## src/rtl/countones_pkg.sv

```systemverilog
// Shared types and helpers for the countones family (countones, countones_gen).
package countones_pkg;

   typedef enum logic [0:0] {
      eIDLE  = 1'b0,
      eSHIFT = 1'b1
   } countones_gen_state_e;

   // Width needed to hold a population count of 0..width inclusive.
   function automatic int count_width(input int width);
      return $clog2(width) + 1;
   endfunction

endpackage

```

## src/rtl/countones_gen_ctr.sv

```systemverilog
// Saturating up-counter with synchronous clear (priority) and enable; holds the bit index.
module countones_gen_ctr
   import countones_pkg::*;
#(
   parameter int width_p = 4,
   parameter int max_p   = 7
) (
   input  logic               clk_i,
   input  logic               reset_i,
   input  logic               clear_i,
   input  logic               en_i,
   output logic [width_p-1:0] count_o
);

   localparam logic [width_p-1:0] max_c = width_p'(max_p);

   // NOTE: sequential state is written with non-blocking assignments only.
   always_ff @(posedge clk_i or posedge reset_i) begin
      if (reset_i) begin
         count_o <= '0;
      end else if (clear_i) begin
         count_o <= '0;
      end else if (en_i && (count_o != max_c)) begin
         count_o <= count_o + 1'b1;
      end
   end

endmodule

```

## src/rtl/countones_gen.sv

```systemverilog
// Serialises a population count into a width_p-bit thermometer word, LSB first.
// Optional COUNTONES_GEN_LAST_EN adds last_o, high on the final bit of each word.
module countones_gen
   import countones_pkg::*;
#(
   parameter int width_p = 8
) (
   input  logic                                  clk_i,
   input  logic                                  reset_i,
   input  logic                                  valid_i,
   input  logic [countones_pkg::count_width(width_p)-1:0] count_i,
   output logic                                  ready_o,
   output logic                                  valid_o,
   output logic                                  bit_o,
   input  logic                                  yumi_i
`ifdef COUNTONES_GEN_LAST_EN
   ,
   output logic                                  last_o
`endif
);

   localparam int count_width_lp = count_width(width_p);
   localparam logic [count_width_lp-1:0] width_c = count_width_lp'(width_p);
   localparam logic [count_width_lp-1:0] last_c  = count_width_lp'(width_p - 1);

   countones_gen_state_e        state_r, state_n;
   logic [count_width_lp-1:0]   count_r;
   logic [count_width_lp-1:0]   count_sat;
   logic [count_width_lp-1:0]   index;
   logic                        load;
   logic                        ctr_clear;
   logic                        ctr_en;
   logic                        last_bit;

   assign count_sat = (count_i > width_c) ? width_c : count_i;
   assign last_bit  = (index == last_c);

   countones_gen_ctr #(
      .width_p (count_width_lp),
      .max_p   (width_p - 1)
   ) u_ctr (
      .clk_i   (clk_i),
      .reset_i (reset_i),
      .clear_i (ctr_clear),
      .en_i    (ctr_en),
      .count_o (index)
   );

   always_ff @(posedge clk_i or posedge reset_i) begin
      if (reset_i) begin
         state_r <= eIDLE;
         count_r <= '0;
      end else begin
         state_r <= state_n;
         if (load) begin
            count_r <= count_sat;
         end
      end
   end

   // NOTE: every output of this block gets a default first, so no latch is inferred.
   always_comb begin
      state_n   = state_r;
      load      = 1'b0;
      ctr_clear = 1'b1;
      ctr_en    = 1'b0;
      ready_o   = 1'b0;
      valid_o   = 1'b0;
      bit_o     = 1'b0;
      case (state_r)
         eIDLE: begin
            ready_o = 1'b1;
            if (valid_i) begin
               load    = 1'b1;
               state_n = eSHIFT;
            end
         end
         eSHIFT: begin
            valid_o   = 1'b1;
            bit_o     = (index < count_r);
            ctr_en    = yumi_i;
            ctr_clear = yumi_i && last_bit;
            if (yumi_i && last_bit) begin
               state_n = eIDLE;
            end
         end
         default: state_n = eIDLE;
      endcase
   end

`ifdef COUNTONES_GEN_LAST_EN
   assign last_o = valid_o && last_bit;
`endif

`ifndef SYNTHESIS
   // Ones emitted so far in the current word, for the per-word total check.
   logic [count_width_lp-1:0] ones_r;

   always_ff @(posedge clk_i or posedge reset_i) begin
      if (reset_i) begin
         ones_r <= '0;
      end else if (state_r == eIDLE) begin
         ones_r <= '0;
      end else if (yumi_i) begin
         ones_r <= ones_r + count_width_lp'(bit_o);
      end
   end

   a_yumi_valid : assert property (@(posedge clk_i) disable iff (reset_i)
      yumi_i |-> valid_o);

   a_index_range : assert property (@(posedge clk_i) disable iff (reset_i)
      (state_r == eSHIFT) |-> (index < width_c));

   a_ones_total : assert property (@(posedge clk_i) disable iff (reset_i)
      (state_r == eSHIFT && yumi_i && last_bit) |->
         ((ones_r + count_width_lp'(bit_o)) == count_r));
`endif

endmodule

```

## config.mk

```make
export PLATFORM = asap7
export DESIGN_NAME = countones_gen
export DESIGN_NICKNAME = d
export VERILOG_FILES = /design/src/rtl/countones_pkg.sv /design/src/rtl/countones_gen_ctr.sv /design/src/rtl/countones_gen.sv
export SDC_FILE = /design/constraint.sdc
export NUM_CORES = 1
export LEC_CHECK = 0
export ABC_AREA = 1
export BUFFER_PORTS_ARGS = -buffer_cell BUFx2_ASAP7_75t_R
export CORE_AREA = 1 1 5.1 5.3
export CORNER = TC
export DETAILED_ROUTE_END_ITERATION = 16
export DIE_AREA = 0 0 6.1 6.3
export GPL_TIMING_DRIVEN = 0
export PLACE_DENSITY = 0.8
export RECOVER_POWER = 100
export SYNTH_ARGS = -nofsm -noshare
export SYNTH_HDL_FRONTEND = slang
export SYNTH_SLANG_ARGS = --single-unit
```

## constraint.sdc

```tcl
# times in ps, capacitances in fF
create_clock -name clk_i -period 450 [get_ports clk_i]
set_input_delay 45 -clock clk_i [delete_from_list [all_inputs] [get_ports clk_i]]
set_output_delay 45 -clock clk_i [all_outputs]
set_load 3 [all_outputs]
```

Yosys cells after proc, flatten, opt, wreduce, memory -nomap -nowiden:

Cells that the tools add are included.
Widths: inputs -> output; s select.

* multiplexer cells: 12
* bitwise operators: 1
* add/sub/neg operators: 1
* magnitude comparators: 2
* eq/ne operators: 2
* reductions and logical operators: 3

Operators by type and width (number)
* $mux 4: 3
* $mux 1: 8
* $add 4x1->4 const B: 1
* $eq 4x3->1 const B: 1
* $gt 4x4->1 const B: 1
* $lt 4x4->1: 1
* $ne 4x3->1 const B: 1
* $logic_and 1x1->1: 2
* $pmux 1 s2: 1
* $reduce_bool 2->1: 1
* $not 1->1: 1

* register bits after elaboration: 9
* input port bits: 8
* logic and storage cells: 24
* output and inout bits: 3

Depth between registers and ports, before layout:

Gate-level depths: netlist (run 1).

* depth after elaboration: 4
* mapped depth: 4
* gate-level depth less buffers: 4

Cells and area by module:

From an unflattened synthesis (run 1), not the netlist that was laid out.

* cells, all modules: 66
* area total of the unflattened synthesis: 8.923 µm²

By module, submodules not included
* countones_gen: cells an instance 38, area each 5.103 µm², times used 1
* countones_gen_ctr: cells an instance 28, area each 3.820 µm², times used 1

Least setup slack after synthesis (run 1):

No wires, ideal clock.

* path type: register to output
* from: reg state_r
* to: out bit_o
* stages on the path, launching flop included: 4
* arrival: 159.1 ps
* setup slack: 245.9 ps
* cells stage by stage: DFFASRHQNx1 -> AOI21x1 -> OAI21x1 -> AOI21x1

* word-level cells in the longest chain between the ends: 1

RTL lines
* start: declaration: line countones_gen.sv:26 `countones_gen_state_e state_r, state_n;`
* start signal: assignment: line countones_gen.sv:51 `state_r <= eIDLE;`
* start signal: assignment: line countones_gen.sv:54 `state_r <= state_n;`
* $mux 1: line countones_gen.sv:70 `case (state_r)`
* end: declaration: line countones_gen.sv:14 `output logic bit_o,`

Every way passes these cells.

Final worst setup path (run 1):

* from: reg u_ctr.count_o[3]
* to: out bit_o

* word-level cells in the longest chain between the ends: 2

RTL lines
* start: declaration: line countones_gen_ctr.sv:12 `output logic [width_p-1:0] count_o`
* start signal: assignment: line countones_gen_ctr.sv:24 `count_o <= count_o + 1'b1;`
* $lt 4x4->1: line countones_gen.sv:80 `bit_o = (index < count_r);`
* $mux 1: line countones_gen.sv:70

Every way passes these cells.

==> flow_metrics.py, run 1 <==
metrics = {
    "job": {
        "drv_cap": 0,
    },
    "route": {
        "dr.pass1.iters": 1,
        "wl_m2_um": 30,
        "viasPerCell": 4.68,
        "ant_nets": 0,
        "route.detailed.drc": 0,
        "drt_iter0_drc": 0,
        "wl_m4_um": 14,
        "wl_um": 105,
        "vias": 482,
        "wl_per_cell_um": 1.02,
        "route.m3.wl_um": 55,
    },
    "clock_tree": {
        "clock_path_buffers": 2,
        "cts_tree": "built",
        "clock-sinks": 9,
        "clk_latency_ps": 38,
        "cts-buffers-inserted": 3,
        "ctsResizeCount": 0,
        "htreeDepth": 1,
        "cts_hold_buf": 0,
        "post-cts-setup-buffers": 0,
        "root_buffer": "BUFx2",
        "clk_pin_slew_ps": 17,
    },
    "sta": {
        "fin_crit_sh_pct": 58.7,
        "finalCriticalPeriod_ps": 264,
        "tightest_slew_ps": 76.0,
        "slew_viol_final": 0,
        "setup_tns_ps": 0,
        "rsz0062_at_grt": "false",
        "skew_ps": 1.98,
        "hold_viol_final": 0,
        "setup_viol": 0,
        "fmax_mhz": 3780,
        "slew_headroom_pct": 76.3,
    },
    "critical_path": {
        "cp_data_arrival_time_ps": 219,
        "critPathCaptureType": "output pin",
        "path_class": "reg2out",
        "required_ps": 405,
        "path_max_fanout": 4,
        "start_kind": "register",
        "timing.reg2reg.setup_slack_ps": 267,
    },
    "synthesis": {
        "synth.distinct_cells": 20,
        "yosys_warnings": 1,
        "syn-cell-area_um2": 7.74,
        "synth_seq_area_share_pct": 44.1,
        "syn_inst": 51,
        "synth_seq_cells": 9,
        "yosys.area.top_type": "DFFASRHQNx1",
        "synth_area_leaders": "DFFASRHQNx1 44%, NOR2x1 7.9%, AOI21x1 7.5%",
        "synth.avg_cell_area_um2": 0.152,
        "synth_top_area_share_pct": 44.1,
    },
    "pwr": {
        "p_per_area_nw_per_um2": 12100,
        "ir_worst_vdd_uv": 2450,
        "power.leakage_nw": 6.07,
    },
    "finish": {
        "area_delta_synth_final_pct": 27.7,
        "fin_nets": 82,
        "multi_input_area_um2": 3.78,
        "stdcell_area_um2": 9.89,
        "n_antenna_cell": 0,
        "drive_above_1_share_pct": 37.0,
        "n_fill_cell": 97,
        "register_area_um2": 3.41,
        "mostFrequentLayoutCells": "14 x BUFx2, 9 x DFFASRHQNx1, 9 x TIEHIx1, 7 x NOR2x1, 6 x INVx1",
        "final_common_cell": "BUFx2",
    },
    "die": {
        "die_y_um": 6.30,
        "rows": 15,
        "die_x_um": 6.10,
        "core-area_um2": 16.4,
        "dieArea_um2": 38.4,
        "io_pins": 11,
        "initial_core_util_pct": 47.2,
    },
    "place": {
        "io_buffers": 10,
        "place_hpwl_um": 92.8,
        "place_congestion": 0.505,
        "placed_cell_area_um2": 9.70,
    },
    "grt": {
        "grt_pass1_wl_um": 193,
        "grt_usage_pct": 4.01,
        "grt_max_degree": 10,
        "grt_overflow": 0,
        "grt_pass1_vias": 521,
    },
    "min_path": {
        "hp-class": "in2async",
    },
    "outcome": {
        "status": "finished, final reports clean",
    },
}
## area by class of cell
cell class                      instances  area share (%)
Tap cell                               30            8.85
Sequential cell                         9            34.5
Timing Repair Buffer                   10            7.37
Clock buffer                            4            2.95
Inverter                                8            4.13
Multi-Input combinational cell         33            38.2
Tie cell                                9            3.98
## synthesized netlist by cell type
master	number
AO21x1	1
AO21x2	3
NOR2x1	7
AND3x4	1
XOR2x2	1
AND3x1	1
DFFASRHQNx1	9
INVx2	1
NAND3x2	1
NOR2x2	2
TIEHIx1	1
OAI21x1	3
AND2x4	1
NAND2x1	4
AND2x2	1
INVx3	3
AOI21x1	5
XOR2x1	1
INVx1	4
OA21x2	1
## sequential cells by signal, indices dropped and copies added (netlist names)
register,count
state_r,1
u_ctr.count_o,4
count_r,4
## per-layer routing
| layer | track usage [%] | part of all wire, % |
|---|---|---|
| M2 | 6.97 | 29 |
| M3 | 7.65 | 52 |
| M4 | 2.87 | 13 |
| M5 | 2.39 | 4.8 |
| M6 | 0 | 0 |
| M7 | 0 | 0 |
## worst paths after layout
path	startpoint	endpoint	cells past startpoint
setup reg to reg	state_r$_DFF_PP0_	u_ctr.count_o[3]$_DFFE_PP0P_	3
setup / recovery	u_ctr.count_o[3]$_DFFE_PP0P_	bit_o	5
hold / removal	reset_i	count_r[0]$_DFFE_PP0P_	2
hold reg to reg	count_r[3]$_DFFE_PP0P_	count_r[3]$_DFFE_PP0P_	1
max in group asynchronous	reset_i	count_r[2]$_DFFE_PP0P_	2
min in group clk_i	count_i[0]	count_r[0]$_DFFE_PP0P_	2
## critical path: stages, from the launching register on
cell and delay [ps]:
DFFASRHQNx1 83, INVx1 28, NOR2x1 17, OAI21x1 18, AOI21x1 10, BUFx2 24
## metrics by stage
stage	hold WS, ps	utilization, %	cells	worst slack [ps]	total power, mW
finish	19.8	60.3	103	186	0.120
global route	19.1	60.3	103	174	0.125
CTS	20.2	60.9	103	190	0.122
detailed placement	64.4	59.1	99	235	0.105
global placement	64.0	59.1	99	237	0.104
floorplan	42.6	-	59	246	0.0958
## cells by family (layout without fill, tap and decap cells)
group	Yosys count	after routing	synth area share [%]
other cells	1	9	0.565
simple gates	18	18	26.7
compound gates	13	13	18.5
buf+inv	8	22	5.84
xor+xnor	2	2	4.33
flops	9	9	44.1
## power by group
group	internal (mW)	switching (mW)	leakage, nW
registers	0.0336	0.0112	1.52
clock network	0.00898	0.00788	0.273
logic	0.0264	0.0318	4.28
total	0.0690	0.0508	6.07
No activity file was read; power rests on OpenSTA's default activity.
==> run 2, diff against run 1 <==
--- a/config.mk
+++ b/config.mk
@@ -7,12 +7,11 @@
 export LEC_CHECK = 0
 export ABC_AREA = 1
 export BUFFER_PORTS_ARGS = -buffer_cell BUFx2_ASAP7_75t_R
-export CORE_AREA = 1 1 5.1 5.3
+export CORE_UTILIZATION = 48
 export CORNER = TC
 export DETAILED_ROUTE_END_ITERATION = 16
-export DIE_AREA = 0 0 6.1 6.3
 export GPL_TIMING_DRIVEN = 0
-export PLACE_DENSITY = 0.8
+export PLACE_DENSITY = 0.83
 export RECOVER_POWER = 100
 export SYNTH_ARGS = -nofsm -noshare
 export SYNTH_HDL_FRONTEND = slang
==> constraint.sdc (replaced) <==
# times in ps, capacitances in fF
create_clock -name clk_i -period 243 [get_ports clk_i]
set_input_delay 24.3 -clock clk_i [delete_from_list [all_inputs] [get_ports clk_i]]
set_output_delay 24.3 -clock clk_i [all_outputs]
set_load 3 [all_outputs]
==> flow_metrics.py, run 2 (same netlist as run 1, synthesis figures left out) <==
metrics = {
    "outcome": {
        "status": "finished, final reports clean",
    },
    "critical_path": {
        "critPathCaptureType": "output pin",
        "start_kind": "register",
        "path_max_fanout": 4,
        "cp_data_arrival_time_ps": 207,
        "required_ps": 219,
        "path_class": "reg2out",
    },
    "grt": {
        "grt_pass1_vias": 519,
        "grt_max_degree": 10,
        "grt_overflow": 0,
        "grt_usage_pct": 4.55,
        "grt_pass1_wl_um": 201,
    },
    "pwr": {
        "power.leakage_nw": 6.81,
        "p_per_area_nw_per_um2": 22400,
        "ir_worst_vdd_uv": 4370,
    },
    "die": {
        "initial_core_util_pct": 52.0,
        "dieArea_um2": 36.2,
        "io_pins": 11,
        "die_x_um": 6.02,
        "rows": 14,
        "core-area_um2": 14.9,
        "die_y_um": 6.02,
    },
    "sta": {
        "setup_viol": 0,
        "slew_headroom_pct": 76.9,
        "hold_viol_final": 0,
        "setup_tns_ps": 0,
        "fmax_mhz": 4320,
        "finalCriticalPeriod_ps": 232,
        "rsz0062_at_grt": "false",
        "fin_crit_sh_pct": 95.3,
        "setup_slack_ps": 11.5,
        "skew_ps": 2.22,
        "tightest_slew_ps": 74.0,
        "slew_viol_final": 0,
    },
    "finish": {
        "final_util_pct": 69.2,
        "top_regs": "count_r x4, u_ctr.count_o x4, state_r x1",
        "drive_above_1_share_pct": 43.0,
        "n_fill_cell": 90,
        "area_delta_synth_final_pct": 33.1,
        "mostFrequentLayoutCells": "18 x BUFx2, 9 x DFFASRHQNx1, 9 x TIEHIx1, 7 x NOR2x1",
        "fin_nets": 88,
        "final_common_cell": "BUFx2",
        "n_antenna_cell": 0,
    },
    "route": {
        "viasPerCell": 4.77,
        "ant_nets": 0,
        "vias": 510,
        "route.detailed.drc": 0,
        "wl_per_cell_um": 1.06,
        "dr.pass1.iters": 2,
        "wl_um": 113,
        "drt_iter0_drc": 3,
    },
    "clock_tree": {
        "root_buffer": "BUFx2",
        "clk_latency_ps": 38,
        "cts_tree": "built",
        "htreeDepth": 1,
        "ctsResizeCount": 0,
        "cts-buffers-inserted": 3,
        "clock_path_buffers": 2,
        "clk_pin_slew_ps": 18,
        "clock-sinks": 9,
    },
    "place": {
        "place_hpwl_um": 89.7,
        "place_congestion": 0.514,
        "io_buffers": 10,
        "pre_cts_ws_ps": 48.9,
    },
    "min_path": {
        "hp-class": "in2reg",
    },
    "job": {
        "drv_cap": 0,
    },
}
==> run 2: cell types whose count changed in the layout (fill, tap and decap cells not counted), sizes merged <==
cell	previous run	this run
BUF	14	20
==> run 2: repair_timing <==
item | 4_1_cts | 5_1_grt
setup endpoints to repair | 0 | 1
hold endpoints to repair | 9 | 0
hold buffers | 1 | 0
setup buffers | 0 | 5
==> run 2: critical path, cell delays in order, from the launching register on <==
cell         delay, ps
DFFASRHQNx1         82
XOR2x1              37
NOR2x1              15
AOI21x1              9
BUFx2               24
==> run 2: path summary, 6_finish.rpt <==
check	from	endpoint	slack, ps	depth (start not counted)
max in group asynchronous	reset_i	u_ctr.count_o[3]$_DFFE_PP0P_	207	3
worst min-delay path	count_i[0]	count_r[0]$_DFFE_PP0P_	7	2
worst max register to register	state_r$_DFF_PP0_	u_ctr.count_o[2]$_DFFE_PP0P_	56	4
worst max-delay path	count_r[3]$_DFFE_PP0P_	bit_o	11	4
worst min register to register	count_r[3]$_DFFE_PP0P_	count_r[3]$_DFFE_PP0P_	75	1
min in group asynchronous	reset_i	count_r[1]$_DFFE_PP0P_	16	3
==> run 2: layer usage <==
layer | vias to the layer above | global-route usage, % | routed length, um
M7 | - | 0 | 0
M6 | 0 | 0 | 0
M5 | 0 | 2.48 | 4
M4 | 8 | 2.41 | 10
M3 | 22 | 8.41 | 55
M2 | 277 | 9.18 | 42
M1 | 203 | - | -
==> run 2: through the flow <==
stage	total power, mW	hold WS (ps)	instances	cell area [um2]
finish	0.231	7.23	107	10.3
global route	0.240	5.12	107	10.3
CTS	0.227	6.92	102	10.0
detailed placement	0.196	43.6	97	9.64
global placement	0.193	43.2	97	9.64
floorplan	0.177	21.9	59	8.09
==> run 2: cell type report <==
type                       count  area [um2]  share of cell area (%)
inverter                       8       0.423                    4.10
tap                           28       0.816                    7.92
timing repair buffer          16        1.20                    11.6
sequential                     9        3.41                    33.1
multi-input combinational     33        3.78                    36.6
tie                            9       0.394                    3.82
clock buffer                   4       0.292                    2.83
==> run 2: power by group <==
part           switching [mW]  internal, mW  leakage [nW]
clock                  0.0151        0.0166         0.273
sequential             0.0195        0.0623          1.52
combinational          0.0626        0.0548          5.02
total                  0.0972         0.134          6.81
==> run 3, diff against run 2 <==
--- a/config.mk
+++ b/config.mk
@@ -5,13 +5,13 @@
 export SDC_FILE = /design/constraint.sdc
 export NUM_CORES = 1
 export LEC_CHECK = 0
-export ABC_AREA = 1
 export BUFFER_PORTS_ARGS = -buffer_cell BUFx2_ASAP7_75t_R
-export CORE_UTILIZATION = 48
+export CORE_AREA = 1 1 5.1 5.3
 export CORNER = TC
 export DETAILED_ROUTE_END_ITERATION = 16
+export DIE_AREA = 0 0 6.1 6.3
 export GPL_TIMING_DRIVEN = 0
-export PLACE_DENSITY = 0.83
+export PLACE_DENSITY = 0.76
 export RECOVER_POWER = 100
 export SYNTH_ARGS = -nofsm -noshare
 export SYNTH_HDL_FRONTEND = slang
==> flow_metrics.py, run 3 <==
metrics = {
    "route": {
        "wl_m4_um": 10,
        "viasPerCell": 5.10,
        "vias": 536,
        "route.m3.wl_um": 60,
        "wl_um": 123,
        "dr.pass1.iters": 2,
        "route.detailed.drc": 0,
        "wl_m2_um": 42,
        "ant_nets": 0,
        "wl_per_cell_um": 1.17,
        "drt_iter0_drc": 3,
    },
    "critical_path": {
        "path_class": "reg2out",
        "path_max_fanout": 2,
        "crit_path_cell_trace": "INVx1 -> AO222x2 -> OA221x2 -> BUFx6f",
        "cp_data_arrival_time_ps": 219,
        "required_ps": 219,
        "critPathSlowestCell": "DFFASRHQNx1",
        "crit_family": "compound AO/OA/AOI/OAI gates",
        "max_stage_delay_ps": 65,
        "start_kind": "register",
        "critPathCaptureType": "output pin",
        "cp.buffers_inverters": 2,
    },
    "grt": {
        "grt_max_degree": 10,
        "grt_pass1_vias": 512,
        "grt_pass1_wl_um": 202,
        "grt_usage_pct": 4.40,
        "grt_overflow": 0,
    },
    "synthesis": {
        "yosysMostFrequentCell": "INVx1",
        "synth_seq_area_share_pct": 49.7,
        "syn-cell-area_um2": 6.87,
        "synth.distinct_cells": 19,
        "yosys_warnings": 1,
        "synth_area_leaders": "DFFASRHQNx1 50%, INVx1 6.4%, AO21x1 5.1%",
        "synth_commonest_cells": "10 x INVx1, 9 x DFFASRHQNx1, 4 x AO21x1",
        "syn_inst": 47,
        "synthArstFlopShare_pct": 100,
        "synth.avg_cell_area_um2": 0.146,
        "ys.flop_type": "DFFASRHQNx1",
        "synth_seq_cells": 9,
        "yosys.area.top_type": "DFFASRHQNx1",
        "synth_top_area_share_pct": 49.7,
    },
    "die": {
        "die_x_um": 6.10,
        "die_y_um": 6.30,
        "io_pins": 11,
        "initial_core_util_pct": 41.9,
        "dieArea_um2": 38.4,
        "core-area_um2": 16.4,
        "rows": 15,
    },
    "place": {
        "pre_cts_ws_ps": 35.4,
        "place_hpwl_um": 93.3,
        "io_buffers": 10,
        "place_congestion": 0.458,
    },
    "pwr": {
        "power.leakage_nw": 6.11,
        "p_per_area_nw_per_um2": 24600,
        "total_power_mw": 0.238,
        "ir_worst_vdd_uv": 4840,
    },
    "finish": {
        "final_common_cell": "BUFx2",
        "n_antenna_cell": 0,
        "fin_nets": 84,
        "area_delta_synth_final_pct": 40.8,
        "drive_above_1_share_pct": 41.3,
        "mostFrequentLayoutCells": "16 x BUFx2, 10 x INVx1, 9 x DFFASRHQNx1, 9 x TIEHIx1, 4 x AO21x1",
        "top_regs": "count_r x4, u_ctr.count_o x4, state_r x1",
    },
    "clock_tree": {
        "clock_path_buffers": 2,
        "clk_latency_ps": 38,
        "root_buffer": "BUFx2",
        "clk_pin_slew_ps": 17,
        "cts_tree": "built",
        "htreeDepth": 1,
        "cts-buffers-inserted": 3,
        "clock-sinks": 9,
    },
    "sta": {
        "setup_slack_ps": -0.548,
        "tightest_slew_ps": 76.9,
        "finalCriticalPeriod_ps": 244,
        "fmax_mhz": 4110,
        "hold_viol_final": 0,
        "setup_viol": 1,
        "rsz0062_at_grt": "true",
        "fin_crit_sh_pct": 100,
        "skew_ps": 2.24,
        "slew_viol_final": 0,
        "slew_headroom_pct": 76.0,
    },
    "outcome": {
        "status": "finished with violations",
        "violations": "negative setup slack",
    },
    "job": {
        "drv_cap": 0,
    },
    "min_path": {
        "hp-class": "in2reg",
    },
}
==> run 3: where the power goes <==
| part | switching [mW] | internal, mW |
|---|---|---|
| Sequential | 0.0153 | 0.0677 |
| Clock | 0.0149 | 0.0166 |
| Combinational | 0.0534 | 0.0697 |
| Total | 0.0837 | 0.154 |
==> run 3: layer usage <==
metal	part of all wire, %	GRT usage (%)
M7	0	0
M6	0	0
M5	8.1	3.92
M4	8.1	1.95
M3	49	7.65
M2	34	8.45
==> run 3: logic make-up (layout without fill, tap and decap cells) <==
family,after synthesis,in the layout,synth area share (%)
AO/OA/AOI/OAI,11,11,21.9
XOR/XNOR,1,1,2.34
flip-flops,9,9,49.7
AND/OR/NAND/NOR,13,13,17.4
other,1,9,0.637
buffers and inverters,12,32,8.07
==> run 3: final timing paths <==
check                                                  start                      endpoint  slack (ps)  depth (start not counted)
worst max-delay path                  count_r[2]$_DFFE_PP0P_                         bit_o        -0.5                          4
worst min register to register        count_r[0]$_DFFE_PP0P_        count_r[0]$_DFFE_PP0P_          70                          2
max in group asynchronous                            reset_i        count_r[1]$_DFFE_PP0P_         207                          3
worst max register to register  u_ctr.count_o[0]$_DFFE_PP0P_  u_ctr.count_o[2]$_DFFE_PP0P_          68                          4
worst min-delay path                              count_i[3]        count_r[3]$_DFFE_PP0P_          10                          2
min in group asynchronous                            reset_i  u_ctr.count_o[0]$_DFFE_PP0P_          16                          3
==> run 3: worst register-to-register path, stage delays in order, from the launching register on <==
cell and delay (ps):
DFFASRHQNx1 70, BUFx2 30, INVx1 13, AO31x2 22, AND3x1 24
==> run 3: per-stage QoR <==
step | utilization (%) | instance area [um2] | hold slack (ps) | setup TNS [ps] | cells
floorplan | - | 7.22 | 21.9 | 0 | 55
global placement | 53.8 | 8.82 | 42.9 | 0 | 95
detailed placement | 53.8 | 8.82 | 43.5 | 0 | 95
CTS | 57.0 | 9.35 | 10.2 | -3.49 | 101
global route | 58.9 | 9.67 | 8.25 | -4.98 | 105
finish | 58.9 | 9.67 | 10.4 | -0.548 | 105
==> run 3: final cells by class <==
| class | count | area (um2) |
|---|---|---|
| multi-input cells | 25 | 2.86 |
| tie cells | 9 | 0.394 |
| well taps | 30 | 0.875 |
| clock buffers | 4 | 0.292 |
| flip-flops and latches | 9 | 3.41 |
| inverters | 12 | 0.554 |
| repair buffers | 16 | 1.28 |
| fillers | 91 | 6.74 |
==> run 3: what timing repair did <==
item | in CTS | in global routing
hold endpoints to repair | 9 | 0
pin swaps | 2 | 0
setup buffers | 1 | 4
gates resized for setup | 2 | 0
hold buffers | 1 | 0
setup endpoints to repair | 1 | 1
